## src/rtl/dive_scheduler.sv

```systemverilog
// Dive launch scheduler: periodically picks a live formation enemy
// round-robin and hands it to the enemy datapath with a valid/ack request.
module dive_scheduler #(
   parameter int N_ENEMY    = 16,
   parameter int INTERVAL   = 120,
   parameter int MAX_DIVERS = 2
) (
   input  logic                       Clk,
   input  logic                       Reset,
   input  logic                       frame_tick,
   input  logic                       active,
   input  logic [N_ENEMY-1:0]         alive,
   input  logic                       dive_ack,
   input  logic                       dive_done,
   input  logic [$clog2(N_ENEMY)-1:0] done_id,
   output logic                       dive_valid,
   output logic [$clog2(N_ENEMY)-1:0] dive_id,
   output logic [N_ENEMY-1:0]         diving,
   output logic [1:0]                 diver_count
);

   localparam int IW = $clog2(N_ENEMY);
   localparam int CW = $clog2(INTERVAL + 1);
   localparam logic [1:0] MAXD = 2'(MAX_DIVERS);
   localparam logic [N_ENEMY-1:0] ONE = N_ENEMY'(1);

   typedef enum logic [1:0] {IDLE, WAIT, SEARCH, REQ} state_t;

   state_t             state;
   state_t             state_nx;
   logic [CW-1:0]      cnt;
   logic               pending;
   logic [IW-1:0]      ptr;
   logic [IW-1:0]      scan;
   logic               cand;
   logic               expire;
   logic               go_search;
   logic               ack;
   logic               withdraw;
   logic [N_ENEMY-1:0] done_mask;
   logic [N_ENEMY-1:0] ack_mask;
   logic [N_ENEMY-1:0] diving_nx;
   logic [IW:0]        pop;

   assign cand      = alive[ptr] & ~diving[ptr];
   assign expire    = frame_tick && (cnt == CW'(INTERVAL - 1));
   assign go_search = (state == WAIT) && pending && (diver_count < MAXD);
   assign ack       = (state == REQ) && dive_ack;
   assign withdraw  = (state == REQ) && !dive_ack && !alive[dive_id];

   // Ack is applied after done/kill clears, so it wins on its own bit.
   always_comb begin
      done_mask = dive_done ? (ONE << done_id) : '0;
      ack_mask  = ack ? (ONE << dive_id) : '0;
      diving_nx = (diving & alive & ~done_mask) | ack_mask;
      pop       = '0;
      for (int i = 0; i < N_ENEMY; i++) begin
         pop = pop + (IW + 1)'(diving_nx[i]);
      end
   end

   always_ff @(posedge Clk) begin
      if (!Reset) begin
         state <= IDLE;
      end else begin
         state <= state_nx;
      end
   end

   always_comb begin
      state_nx = state;
      if (!active) begin
         state_nx = IDLE;
      end else begin
         unique case (state)
            IDLE:   state_nx = WAIT;
            WAIT:   if (go_search) state_nx = SEARCH;
            SEARCH: begin
               if (cand) begin
                  state_nx = REQ;
               end else if (scan == IW'(N_ENEMY - 1)) begin
                  state_nx = WAIT;
               end
            end
            REQ: begin
               if (dive_ack) begin
                  state_nx = WAIT;
               end else if (!alive[dive_id]) begin
                  state_nx = SEARCH;
               end
            end
            default: state_nx = IDLE;
         endcase
      end
   end

   always_comb begin
      dive_valid = (state == REQ);
   end

   always_ff @(posedge Clk) begin
      if (!Reset) begin
         cnt         <= '0;
         pending     <= 1'b0;
         ptr         <= '0;
         scan        <= '0;
         dive_id     <= '0;
         diving      <= '0;
         diver_count <= '0;
      end else if (!active) begin
         cnt         <= '0;
         pending     <= 1'b0;
         scan        <= '0;
         diving      <= '0;
         diver_count <= '0;
      end else begin
         // The interval keeps its cadence while a search or request runs.
         if (state != IDLE && frame_tick) begin
            cnt <= expire ? '0 : cnt + CW'(1);
         end
         pending     <= (state != IDLE && expire) | (pending & ~go_search);
         diving      <= diving_nx;
         diver_count <= pop[1:0];
         if (go_search) begin
            scan <= '0;
         end
         if (state == SEARCH) begin
            if (cand) begin
               dive_id <= ptr;
            end else begin
               ptr  <= ptr + IW'(1);
               scan <= scan + IW'(1);
            end
         end
         if (ack || withdraw) begin
            ptr <= dive_id + IW'(1);
         end
         if (withdraw) begin
            scan <= '0;
         end
      end
   end

endmodule

```

## config.mk

```make
export PLATFORM = ihp-sg13g2
export DESIGN_NAME = dive_scheduler
export DESIGN_NICKNAME = d
export VERILOG_FILES = /design/src/rtl/dive_scheduler.sv
export SDC_FILE = /design/constraint.sdc
export NUM_CORES = 1
export LEC_CHECK = 0
export BUFFER_PORTS_ARGS = -buffer_cell sg13g2_buf_4
export CAP_MARGIN = 5
export CORE_UTILIZATION = 26
export DETAILED_ROUTE_END_ITERATION = 8
export GPL_TIMING_DRIVEN = 0
export HOLD_SLACK_MARGIN = 0.1
export PLACE_DENSITY_LB_ADDON = 0.15
export SYNTH_ARGS = -nofsm -noshare
export SYNTH_HDL_FRONTEND = slang
export SYNTH_SLANG_ARGS = --single-unit
```

## constraint.sdc

```tcl
create_clock -name Clk -period 1.93 [get_ports Clk]
set_input_delay 0.0965 -clock Clk [delete_from_list [all_inputs] [get_ports Clk]]
set_output_delay 0.0965 -clock Clk [all_outputs]
set_load 0.05 [all_outputs]
```

After elaboration in Yosys (flattened, before gate mapping)
Index checks and enable logic that the tools add are counted.
- $add $sub $neg: 19
- order comparisons: 3
- eq/ne operators: 9
- shifts and indexed selects: 2
- muxes and demuxes: 21
- bitwise logic cells: 11
- reduce and logical (&&, ||, !) cells: 19
- operators with widths (cell ; count):
    bitwise AND 16 bit ; 2
    two-way mux 16 bit ; 2
    left shift 1 x 4 -> 16 bit (first input constant) ; 2
    adder 2 x 1 -> 2 bit ; 14
    two-way mux 4 bit ; 6
    NOT 16 bit ; 1
    OR 16 bit ; 1
    adder 4 x 1 -> 4 bit (second input constant) ; 3
    binary-select mux 1 bit (select 4 bit) ; 3
    less-than comparator 4 x 5 -> 1 bit (second input constant) ; 2
    two-way mux 2 bit ; 5
    AND reduction 3 bit ; 3
    logical AND 1 bit ; 8
    case mux 2 bit (4 select lines) ; 1
    adder 7 x 1 -> 7 bit (second input constant) ; 1
    equality test 7 bit (second input constant) ; 1
    two-way mux 7 bit ; 1
    inequality test 3 bit (second input constant) ; 2
    equality test 2 bit (second input constant) ; 2
    equality test 4 bit (second input constant) ; 1
    NOT 1 bit ; 4
    nonzero test 2 bit ; 2
    two-way mux 1 bit ; 3
    OR reduction 3 bit ; 1
    11 further kinds ; 13
- bits in registers: 40
- input port bits: 26
- output and inout port bits: 23

Longest topological paths before layout
Gate-level depths: netlist (run 1).
- word-level depth: 20
- mapped depth: 13

Worst setup path after synthesis (run 1)
Ideal clock, no wire load.
- kind: reg-to-reg
- from: register dive_id[3]
- to: register diver_count[1]
- setup time: 122 ps
- arrival time: 1929 ps
- required time: 1808 ps
- path slack: -121 ps
- cell stages (with the launch flop): 12
- clock period less this slack: 2051 ps
- cell sequence: dfrbpq_1 > and4_1 > buf_8 > nand2_2 > o21ai_1 > xnor2_1 > xnor2_1 > xnor2_1 > xnor2_1 > mux2_2 > and4_1 > mux2_1
- word-level cells in the longest chain between the ends: 18
- RTL lines (item ; line ; source):
    from (decl) ; 17 ; output logic [$clog2(N_ENEMY)-1:0] dive_id,
    from (signal assigned) ; 129 ; dive_id <= ptr;
    left shift 1 x 4 -> 16 bit * ; 54 ; ack_mask = ack ? (ONE << dive_id) : '0;
    two-way mux 16 bit * ; 54 ;
    OR 16 bit * ; 55 ; diving_nx = (diving & alive & ~done_mask) | ack_mask;
    adder 1 x 1 -> 2 bit ; 58 ; pop = pop + (IW + 1)'(diving_nx[i]);
    adder 2 x 1 -> 2 bit (13 in series) ; 58 ;
    adder 2 x 1 -> 2 bit * ; 58 ;
    to (signal assigned) ; 123 ; diver_count <= pop[1:0];
    to (decl) ; 19 ; output logic [1:0] diver_count
Mark *: on every way between the ends. The rest lies on a longest branch, timed or not.
A chain may end at the register's enable or synchronous reset.

Final worst setup path (run 1)
- from: register dive_id[0]
- to: register diver_count[1]
The elaborated chain is that of the path after synthesis.

==> flow_summary.ini, run 1 <==
[finish]
final-seq-area_mm2 = 0.00197
drive_gt1_share_pct = 18.5
nets = 568
multi_input_area_mm2 = 0.00323
diodes = 0
n_fill_cell = 1403
area_growth_pct = 32.8

[power]
power_uw = 1870
power_density_mw_per_mm2 = 256
vdd_drop_max_v = 0.00972
leakagePower_uw = 0.870

[placed_design]
hpwl_mm = 11.2
port_buffers = 46
gp_congestion = 0.488

[global_route]
metal3_usage_pct = 9.33
top_usage_layer = Metal2
grt_max_degree = 9
grt_usage_pct = 6.14
antenna_found_initial = 0
grtUsagemetal4_pct = 0
grt_pass1_wl_mm = 22.4
grt_pass1_vias = 3171
grt_overflow = 0
grt.metal2_usage_pct = 16.0

[synthesis]
yosysSeqAreaShare_pct = 35.8
synthTopCellsByArea = dfrbpq_1, o21ai_1, nor2_1, mux4_1, xnor2_1
synth-seq-cells = 40
synthTopCellsByCount = o21ai_1, dfrbpq_1, nor2_1
ys_warn_count = 1
synth.avg_cell_area_um2 = 14.0
synth_cell_types = 32
ys.flop_type = dfrbpq_1
yosysMostFrequentCell = o21ai_1
synth_largest_area_cell = dfrbpq_1
syn_area_mm2 = 0.00548
synth_cells = 390
yosysTopAreaCellShare_pct = 35.8

[timing]
setup_ws_ns = -0.157
hold_viol = 0
finalCritPeriodShare_pct = 108
min_period_ns = 2.09
fmaxAchievable_ghz = 0.479
setup_viol_count_final = 1
rsz0062_at_grt = yes
setup_tns_ns = -0.157
tightestPinTransition_ns = 0.335
hold_ws_ns = 0.175
slew_headroom_pct = 86.6
fin_skew_ns = 0.00577
drv_fanout = 0
slew_violations = 0

[die]
tapCellCount = 0
rows = 38
fp.dieW_um = 180
die_h_um = 180
core_area_mm2 = 0.0208
num_io_pins = 49
start_util_pct = 26.4
dieArea_mm2 = 0.0325

[critical_path]
crit_chain = buf_2 > buf_8 > nor2_2 > nand3_1 > buf_4 > nand4_1 > a21oi_2 > and4_1 > or3_1 > a21oi_2 > a221oi_1 > xnor2_1 > mux2_1
r2r_cells = 13
cp-end-kind = register
crit_slowest_cell = a221oi_1
reg2reg_from = dive_id[0]$_SDFFE_PN0P_
worstPathRequired_ns = 1.99
crit_fanout = 8
rrSetupSlack_ns = -0.16
crit_buf_inv = 3
cp_common_cell = a21oi_2
worstPathArrival_ns = 2.15
cp_top_family = simple AND/OR/NAND/NOR gates
max_stage_delay_ns = 0.22
timing.rr.end = diver_count[1]$_SDFF_PN0_
startpoint = dive_id[0]$_SDFFE_PN0P_
critPathKind = register to register
start_kind = register

[cts]
cts_inserted_buffers = 9
root_buffer = buf_8
cts_buffer_depth = 2
clkTransAtPathRegs_ns = 0.03
cts_htree_levels = 3
cts_sinks = 40
cts_tree = built
clock_latency_ns = 0.18

[drt]
drt_iter0_markers = 169
avgViaCountPerCell = 5.76
drt-wirelength-per-cell_um = 26.6
firstDrtPassIters = 4
drc_errors = 0
vias = 3149
drtAntennaViolNets = 0
wirelength_mm = 14.6

[min_path]
hold-path-endpoint = state[1]$_SDFFE_PN0P_
hold_depth = 4
hold_path.class = input pin to register
hold_start = dive_ack

[status]
violations = setup timing
status = finished, violations left

[job]
cap_violations = 0
==> cell families (layout without fill, tap and decap cells) <==
kind of cell,Yosys count,count (layout),share of synthesized area [%]
muxes,12,12,6.56
xor gates and xnor gates,22,22,5.83
buffers and inverters,44,162,6.39
other,1,40,0.132
and+or+nand+nor,183,183,29.4
DFF,40,40,35.8
AOI/OAI and AO/OA,88,88,15.9
==> registers in the layout, summed over array words and instances (netlist names) <==
register / cells
diver_count: 2
dive_id: 4
scan: 4
cnt: 7
pending: 1
state: 2
ptr: 4
diving: 16
==> area by class of cell <==
class,count,area share (%)
Buffer,24,3.17
Clock buffer,16,3.61
Multi-Input combinational cell,305,44.4
Sequential cell,40,27.1
Timing Repair Buffer,106,16.5
Inverter,16,1.30
Tie cell,40,3.99
==> stage by stage <==
step	utilization [%]	instances	worst slack, ns	instance area (um2)
5_1_grt	35.1	547	-0.290	7280
3_3_place_gp	31.1	475	-0.352	6450
2_1_floorplan	-	429	-0.0190	5780
4_1_cts	34.3	535	-0.0910	7110
6_report	35.1	547	-0.157	7280
3_5_place_dp	31.4	486	-0.554	6530
==> per-layer routing <==
layer,vias up,routed length (um)
Metal2,1428,7890
Metal3,72,6200
Metal5,-,0
Metal4,0,469
Metal1,1649,-
==> cells in the final DEF, fill, tap and decap left out, types with 3 or more instances in the layout <==
master and instances:
a21o_1 3, a21oi_1 22, a21oi_2 3, a221oi_1 7
a22oi_1 11, and2_1 23, and4_1 3, buf_1 68
buf_2 13, buf_4 50, buf_8 15, dfrbpq_1 34
dfrbpq_2 6, inv_1 14, mux2_1 4, mux4_1 7
nand2_1 31, nand2_2 3, nand2b_1 16, nand3_1 13
nand3b_1 6, nand4_1 5, nor2_1 37, nor2b_1 17
nor3_1 10, o21ai_1 41, or2_1 5, or3_1 5
tiehi 40, xnor2_1 18, xor2_1 4
==> worst max path at each step <==
stage | end | cells past startpoint
floorplan | diver_count[1]$_SDFF_PN0_ | 11
global placement | diver_count[1]$_SDFF_PN0_ | 12
detailed placement | diver_count[1]$_SDFF_PN0_ | 13
CTS | diver_count[1]$_SDFF_PN0_ | 13
global route | diver_count[1]$_SDFF_PN0_ | 11
finish | diver_count[1]$_SDFF_PN0_ | 13
==> tightest hold or removal path, delay by kind of cell <==
family,cells,cell delay [ns]
and+or+nand+nor,1,0.04
AOI/OAI and AO/OA,2,0.12
buffers and inverters,1,0.06
==> where the power goes <==
part / switching, uW / internal [uW]
registers: 1.04 / 1120
logic: 56.0 / 47.4
clock network: 254 / 383
==> timing repair <==
item | in CTS | in global routing
setup buffers | 37 | 16
setup endpoints to repair | 13 | 10
hold buffers | 0 | 0
pin swaps | 18 | 14
gates resized for setup | 22 | 15
Power figures use the tool's default switching activity.
==> run 2: changes to the inputs <==
==> constraint.sdc (replaced) <==
create_clock -name Clk -period 1.75 [get_ports Clk]
set_input_delay 0.0875 -clock Clk [delete_from_list [all_inputs] [get_ports Clk]]
set_output_delay 0.0875 -clock Clk [all_outputs]
set_load 0.05 [all_outputs]
==> flow_summary.ini, run 2 (same netlist as run 1, synthesis figures left out) <==
[timing]
fmaxAchievable_ghz = 0.481
setup_viol_count_final = 2
slew_headroom_pct = 88.7
slew_violations = 0
finalCritPeriodShare_pct = 119
hold_viol = 0
tightestPinTransition_ns = 0.283
setup_tns_ns = -0.499
setup_ws_ns = -0.330
fin_skew_ns = 0.00538
drv_fanout = 0
rsz0062_at_grt = yes
min_period_ns = 2.08

[critical_path]
cp-end-kind = register
crit_cells = 13
r2r_cells = 13
crit_chain = buf_2 > buf_8 > nor2_2 > nand3_1 > buf_4 > nand4_1 > a21oi_2 > and4_1 > or3_1 > a21oi_2 > a221oi_1 > xnor2_1 > mux2_1
crit_buf_inv = 3
rrSetupSlack_ns = -0.33
cp_common_cell = a21oi_2
crit_slowest_cell = a221oi_1
critPathKind = register to register
cp_top_family = simple AND/OR/NAND/NOR gates
worstPathArrival_ns = 2.14
crit_fanout = 8
worstPathRequired_ns = 1.81
start_kind = register
max_stage_delay_ns = 0.23

[cts]
clkTransAtPathRegs_ns = 0.03
cts_sinks = 40
cts_tree = built
postCtsHoldBufs = 0
cts_buffer_depth = 2
cts_htree_levels = 3
root_buffer = buf_8
cts_inserted_buffers = 9
clock_latency_ns = 0.18

[die]
core_area_mm2 = 0.0208
tapCellCount = 0
dieArea_mm2 = 0.0325
num_io_pins = 49
start_util_pct = 26.4
rows = 38
fp.dieW_um = 180
die_h_um = 180

[global_route]
grt_pass1_vias = 3195
grt_pass1_wl_mm = 22.5
grt_usage_pct = 6.17
grt_overflow = 0
grt_max_degree = 9
antenna_found_initial = 0

[drt]
avgViaCountPerCell = 5.77
wirelength_mm = 14.6
drt-wirelength-per-cell_um = 26.9
drc_errors = 0
drtAntennaViolNets = 0
vias = 3130
firstDrtPassIters = 4
drt_iter0_markers = 151
route.metal3.wl_mm = 6.12
drt-metal2-wl_mm = 7.95
route.metal4.wl_um = 460

[finish]
area_growth_pct = 32.6
final-seq-area_mm2 = 0.00197
drive_gt1_share_pct = 19.7
n_fill_cell = 1402
mostFrequentLayoutCells = buf_1, buf_4, o21ai_1
largest_reg_flops = 16
mostFrequentLayoutCell = buf_1
top_regs = diving (16), cnt (7)
max_flop_register = diving
diodes = 0
multi_input_area_mm2 = 0.00324
nets = 563

[power]
switchingPower_uw = 342
power_density_mw_per_mm2 = 283
netSwitchingFraction_pct = 16.6
leakagePower_uw = 0.871
vdd_drop_max_v = 0.0100
combPwrFrac_pct = 5.4
power.internal_uw = 1710
clock_power_share_pct = 34.2
seq_power_share_pct = 60.4

[status]
violations = setup timing
status = finished, violations left

[placed_design]
hpwl_mm = 11.2
preCtsSetupSlack_ns = -0.734
port_buffers = 46
gp_congestion = 0.488

[job]
cap_violations = 0

[min_path]
hold_path.class = input pin to register
hold_depth = 4
-- run 2: cell types whose count changed in the layout (fill, tap and decap cells not counted) --
cell      before  now
buf_1         68   60
buf_8         15   16
dfrbpq_1      34   33
nand2_2        3    4
nor2b_1       17   16
nor2b_2        1    2
nand2_1       31   30
dfrbpq_2       6    7
buf_4         50   49
buf_2         13   16
-- run 2: layout make-up --
cell class | count | area share, %
timing repair buffer | 103 | 16.4
buffer | 22 | 2.97
sequential | 40 | 27.1
multi-input combinational | 305 | 44.6
inverter | 16 | 1.30
tie | 40 | 4.00
clock buffer | 16 | 3.62
-- run 2: repair_timing --
item	CTS	global route
endpoints found under the setup margin	15	14
resized for setup	26	19
pin swaps	20	14
setup buffers	44	9
gates cloned	0	0
-- run 2: through the flow --
| step | hold WS, ns | cells | total power [uW] | area, um2 | util [%] |
|---|---|---|---|---|---|
| after floorplan | 0.250 | 429 | 1310 | 5780 | - |
| after global placement | 0.307 | 475 | 1360 | 6450 | 31.1 |
| after detailed placement | 0.310 | 486 | 1360 | 6530 | 31.4 |
| after CTS | 0.155 | 540 | 2080 | 7170 | 34.6 |
| after global routing | 0.183 | 542 | 2130 | 7270 | 35.0 |
| final | 0.169 | 542 | 2060 | 7270 | 35.0 |
-- run 2: routing by layer --
| layer | global-route usage [%] | share of wire, % | vias up |
|---|---|---|---|
| Metal5 | 0 | 0.38 | - |
| Metal4 | 0.0686 | 3.2 | 4 |
| Metal3 | 9.31 | 42 | 76 |
| Metal2 | 16.1 | 54 | 1411 |
| Metal1 | - | - | 1639 |
-- run 2: path summary, 6_finish.rpt --
kind	start	endpoint
worst max-delay path	dive_id[0]$_SDFFE_PN0P_	diver_count[1]$_SDFF_PN0_
worst min-delay path	dive_ack	state[1]$_SDFFE_PN0P_
worst max register to register	dive_id[0]$_SDFFE_PN0P_	diver_count[1]$_SDFF_PN0_
worst min register to register	scan[1]$_SDFF_PP0_	scan[1]$_SDFF_PP0_
-- run 2: worst register-to-register path, stage by stage, from the launching register on --
cell	delay (ns)
dfrbpq_2	0.21
buf_2	0.11
buf_8	0.10
nor2_2	0.06
nand3_1	0.06
buf_4	0.11
nand4_1	0.19
a21oi_2	0.12
and4_1	0.20
or3_1	0.12
a21oi_2	0.04
a221oi_1	0.23
xnor2_1	0.21
mux2_1	0.20
-- run 2: power by group through the flow --
stage          combinational [uW]  clock [uW]  sequential, uW
3_5_place_dp                  112           0            1250
3_3_place_gp                  109           0            1250
4_1_cts                       113         723            1240
5_1_grt                       125         766            1240
2_1_floorplan                53.6           0            1250
6_report                      112         703            1240
==> run 3: changes to the inputs <==
--- a/config.mk
+++ b/config.mk
@@ -5,6 +5,7 @@
 export SDC_FILE = /design/constraint.sdc
 export NUM_CORES = 1
 export LEC_CHECK = 0
+export ABC_AREA = 1
 export BUFFER_PORTS_ARGS = -buffer_cell sg13g2_buf_4
 export CAP_MARGIN = 5
 export CORE_UTILIZATION = 26
==> flow_summary.ini, run 3 <==
[status]
status = finished, violations left
violations = setup timing

[critical_path]
crit_path_end = diver_count[1]$_SDFF_PN0_
critPathKind = register to register
startpoint = dive_id[2]$_SDFFE_PN0P_
reg2reg_from = dive_id[2]$_SDFFE_PN0P_
start_kind = register
rrSetupSlack_ns = -0.15
timing.rr.end = diver_count[1]$_SDFF_PN0_
r2r_cells = 19
worstPathArrival_ns = 1.95
cp-end-kind = register
crit_fanout = 4
worstPathRequired_ns = 1.80

[finish]
largest_reg_flops = 16
max_flop_register = diving
area_growth_pct = 35.3
drive_gt1_share_pct = 23.2
nets = 660
mostFrequentLayoutCell = nand2_1
fin_area_mm2 = 0.00757
top_regs = diving (16), cnt (7)
diodes = 0
mostFrequentLayoutCells = nand2_1, buf_1, inv_1
n_fill_cell = 1462
final_cells = 639

[synthesis]
ys_warn_count = 1
syn_area_mm2 = 0.00560
synth_largest_area_cell = dfrbpq_1
synth_cell_types = 31
ys.flop_type = dfrbpq_1
synth-seq-cells = 40
yosysSeqAreaShare_pct = 35.0
yosysTopAreaCellShare_pct = 35.0
synth_cells = 468
synth.avg_cell_area_um2 = 12.0
synthTopCellsByCount = nand2_1, inv_1, nand3_1
synthTopCellsByArea = dfrbpq_1, nand2_1, nand3_1, inv_1, a21oi_1
yosysMostFrequentCell = nand2_1

[global_route]
top_usage_layer = Metal2
grt_usage_pct = 6.01
grt_max_degree = 9
antenna_found_initial = 0
grt.metal2_usage_pct = 15.5
grt_pass1_wl_mm = 22.5
metal3_usage_pct = 9.12
grt_overflow = 0
grt_pass1_vias = 3456
grtUsagemetal4_pct = 0.122

[drt]
firstDrtPassIters = 4
drt-wirelength-per-cell_um = 22.5
vias = 3404
drtAntennaViolNets = 0
wirelength_mm = 14.4
avgViaCountPerCell = 5.33
drt_iter0_markers = 169
drc_errors = 0

[cts]
clock_latency_ns = 0.18
cts_tree = built
cts_sinks = 40
cts_inserted_buffers = 9
cts_buffer_depth = 2
root_buffer = buf_8
clkTransAtPathRegs_ns = 0.03
cts_htree_levels = 3

[timing]
fmaxAchievable_ghz = 0.527
drv_fanout = 0
finalCritPeriodShare_pct = 108
hold_viol = 0
hold_ws_ns = 0.120
slew_headroom_pct = 89.9
tightestPinTransition_ns = 0.252
slew_violations = 0
min_period_ns = 1.90
setup_tns_ns = -0.384
rsz0062_at_grt = yes
setup_viol_count_final = 3
setup_ws_ns = -0.147
fin_skew_ns = 0.00836

[power]
vdd_drop_max_v = 0.00521
leakagePower_uw = 0.863
power_density_mw_per_mm2 = 284

[placed_design]
port_buffers = 46
dp.cells = 561
hpwl_mm = 11.3
gp_congestion = 0.465
place_area_mm2 = 0.00662

[die]
num_io_pins = 49
fp.dieW_um = 182
dieArea_mm2 = 0.0330
start_util_pct = 26.6
rows = 38
die_h_um = 182
core_area_mm2 = 0.0210
tapCellCount = 0

[job]
cap_violations = 0

[min_path]
hold_path.class = input pin to register
run 3: metal layers:
| layer | wire (um) | vias up |
|---|---|---|
| Metal5 | 0 | - |
| Metal4 | 295 | 0 |
| Metal3 | 6120 | 66 |
| Metal2 | 7960 | 1498 |
| Metal1 | - | 1840 |
run 3: cell families after synthesis:
family | Yosys count | synth area share, %
compound gates | 69 | 12.0
xor+xnor | 8 | 2.08
buf+inv | 87 | 9.79
flops | 40 | 35.0
other cells | 1 | 0.130
simple gates | 263 | 41.0
run 3: stage by stage:
step                      setup WS, ns  power (uW)  utilization, %
final                           -0.147        2150            36.0
after floorplan                0.00626        1360               -
after global routing            -0.337        2230            36.0
after global placement          -0.229        1420            31.2
after CTS                       -0.137        2160            35.4
after detailed placement        -0.388        1430            31.5
run 3: final cells by class:
class / count / area (um2) / area share, %
repair buffers: 116 / 1290 / 17.0
plain buffers: 8 / 109 / 1.44
flip-flops and latches: 40 / 1970 / 26.0
multi-input cells: 340 / 3180 / 41.9
inverters: 79 / 475 / 6.28
tie cells: 40 / 290 / 3.83
clock buffers: 16 / 263 / 3.47
run 3: worst min path at each step:
stage | cells past startpoint | startpoint | slack, ns | endpoint
5_1_grt | 3 | frame_tick | 0.11 | cnt[0]$_SDFFE_PN0P_
4_1_cts | 3 | frame_tick | 0.11 | cnt[0]$_SDFFE_PN0P_
3_5_place_dp | 3 | Reset | 0.26 | ptr[0]$_SDFFE_PN0P_
6_report | 3 | frame_tick | 0.12 | cnt[0]$_SDFFE_PN0P_
3_3_place_gp | 1 | scan[0]$_SDFF_PP0_ | 0.29 | scan[0]$_SDFF_PP0_
2_1_floorplan | 2 | frame_tick | 0.22 | cnt[0]$_SDFFE_PN0P_
run 3: power by group:
group          switching, uW  internal [uW]  total, uW
sequential              5.71           1250       1260
combinational            107           78.9        186
clock                    282            423        706
run 3: worst max-delay path, cell delays in order, from the launching register on:
cell and delay (ns):
dfrbpq_2 0.19, buf_8 0.08, nor3_2 0.14, buf_2 0.12, nand2_1 0.05, nand2_1 0.06, nand2_2 0.08, nand3_1 0.08
nand3_1 0.14, nand3_1 0.09, nand3_1 0.13, nand3_1 0.10, nand2_2 0.07, nor2_2 0.08, inv_2 0.04, nand3_1 0.05
nand3_1 0.12, nand2_1 0.05, nand2_1 0.06, nor2b_2 0.05
run 3: repair_timing:
item / 4_1_cts / 5_1_grt
gates resized for setup: 29 / 16
setup buffers: 56 / 11
hold endpoints to repair: 1 / 0
setup endpoints to repair: 16 / 17
pin swaps: 21 / 22
hold buffers: 1 / 0
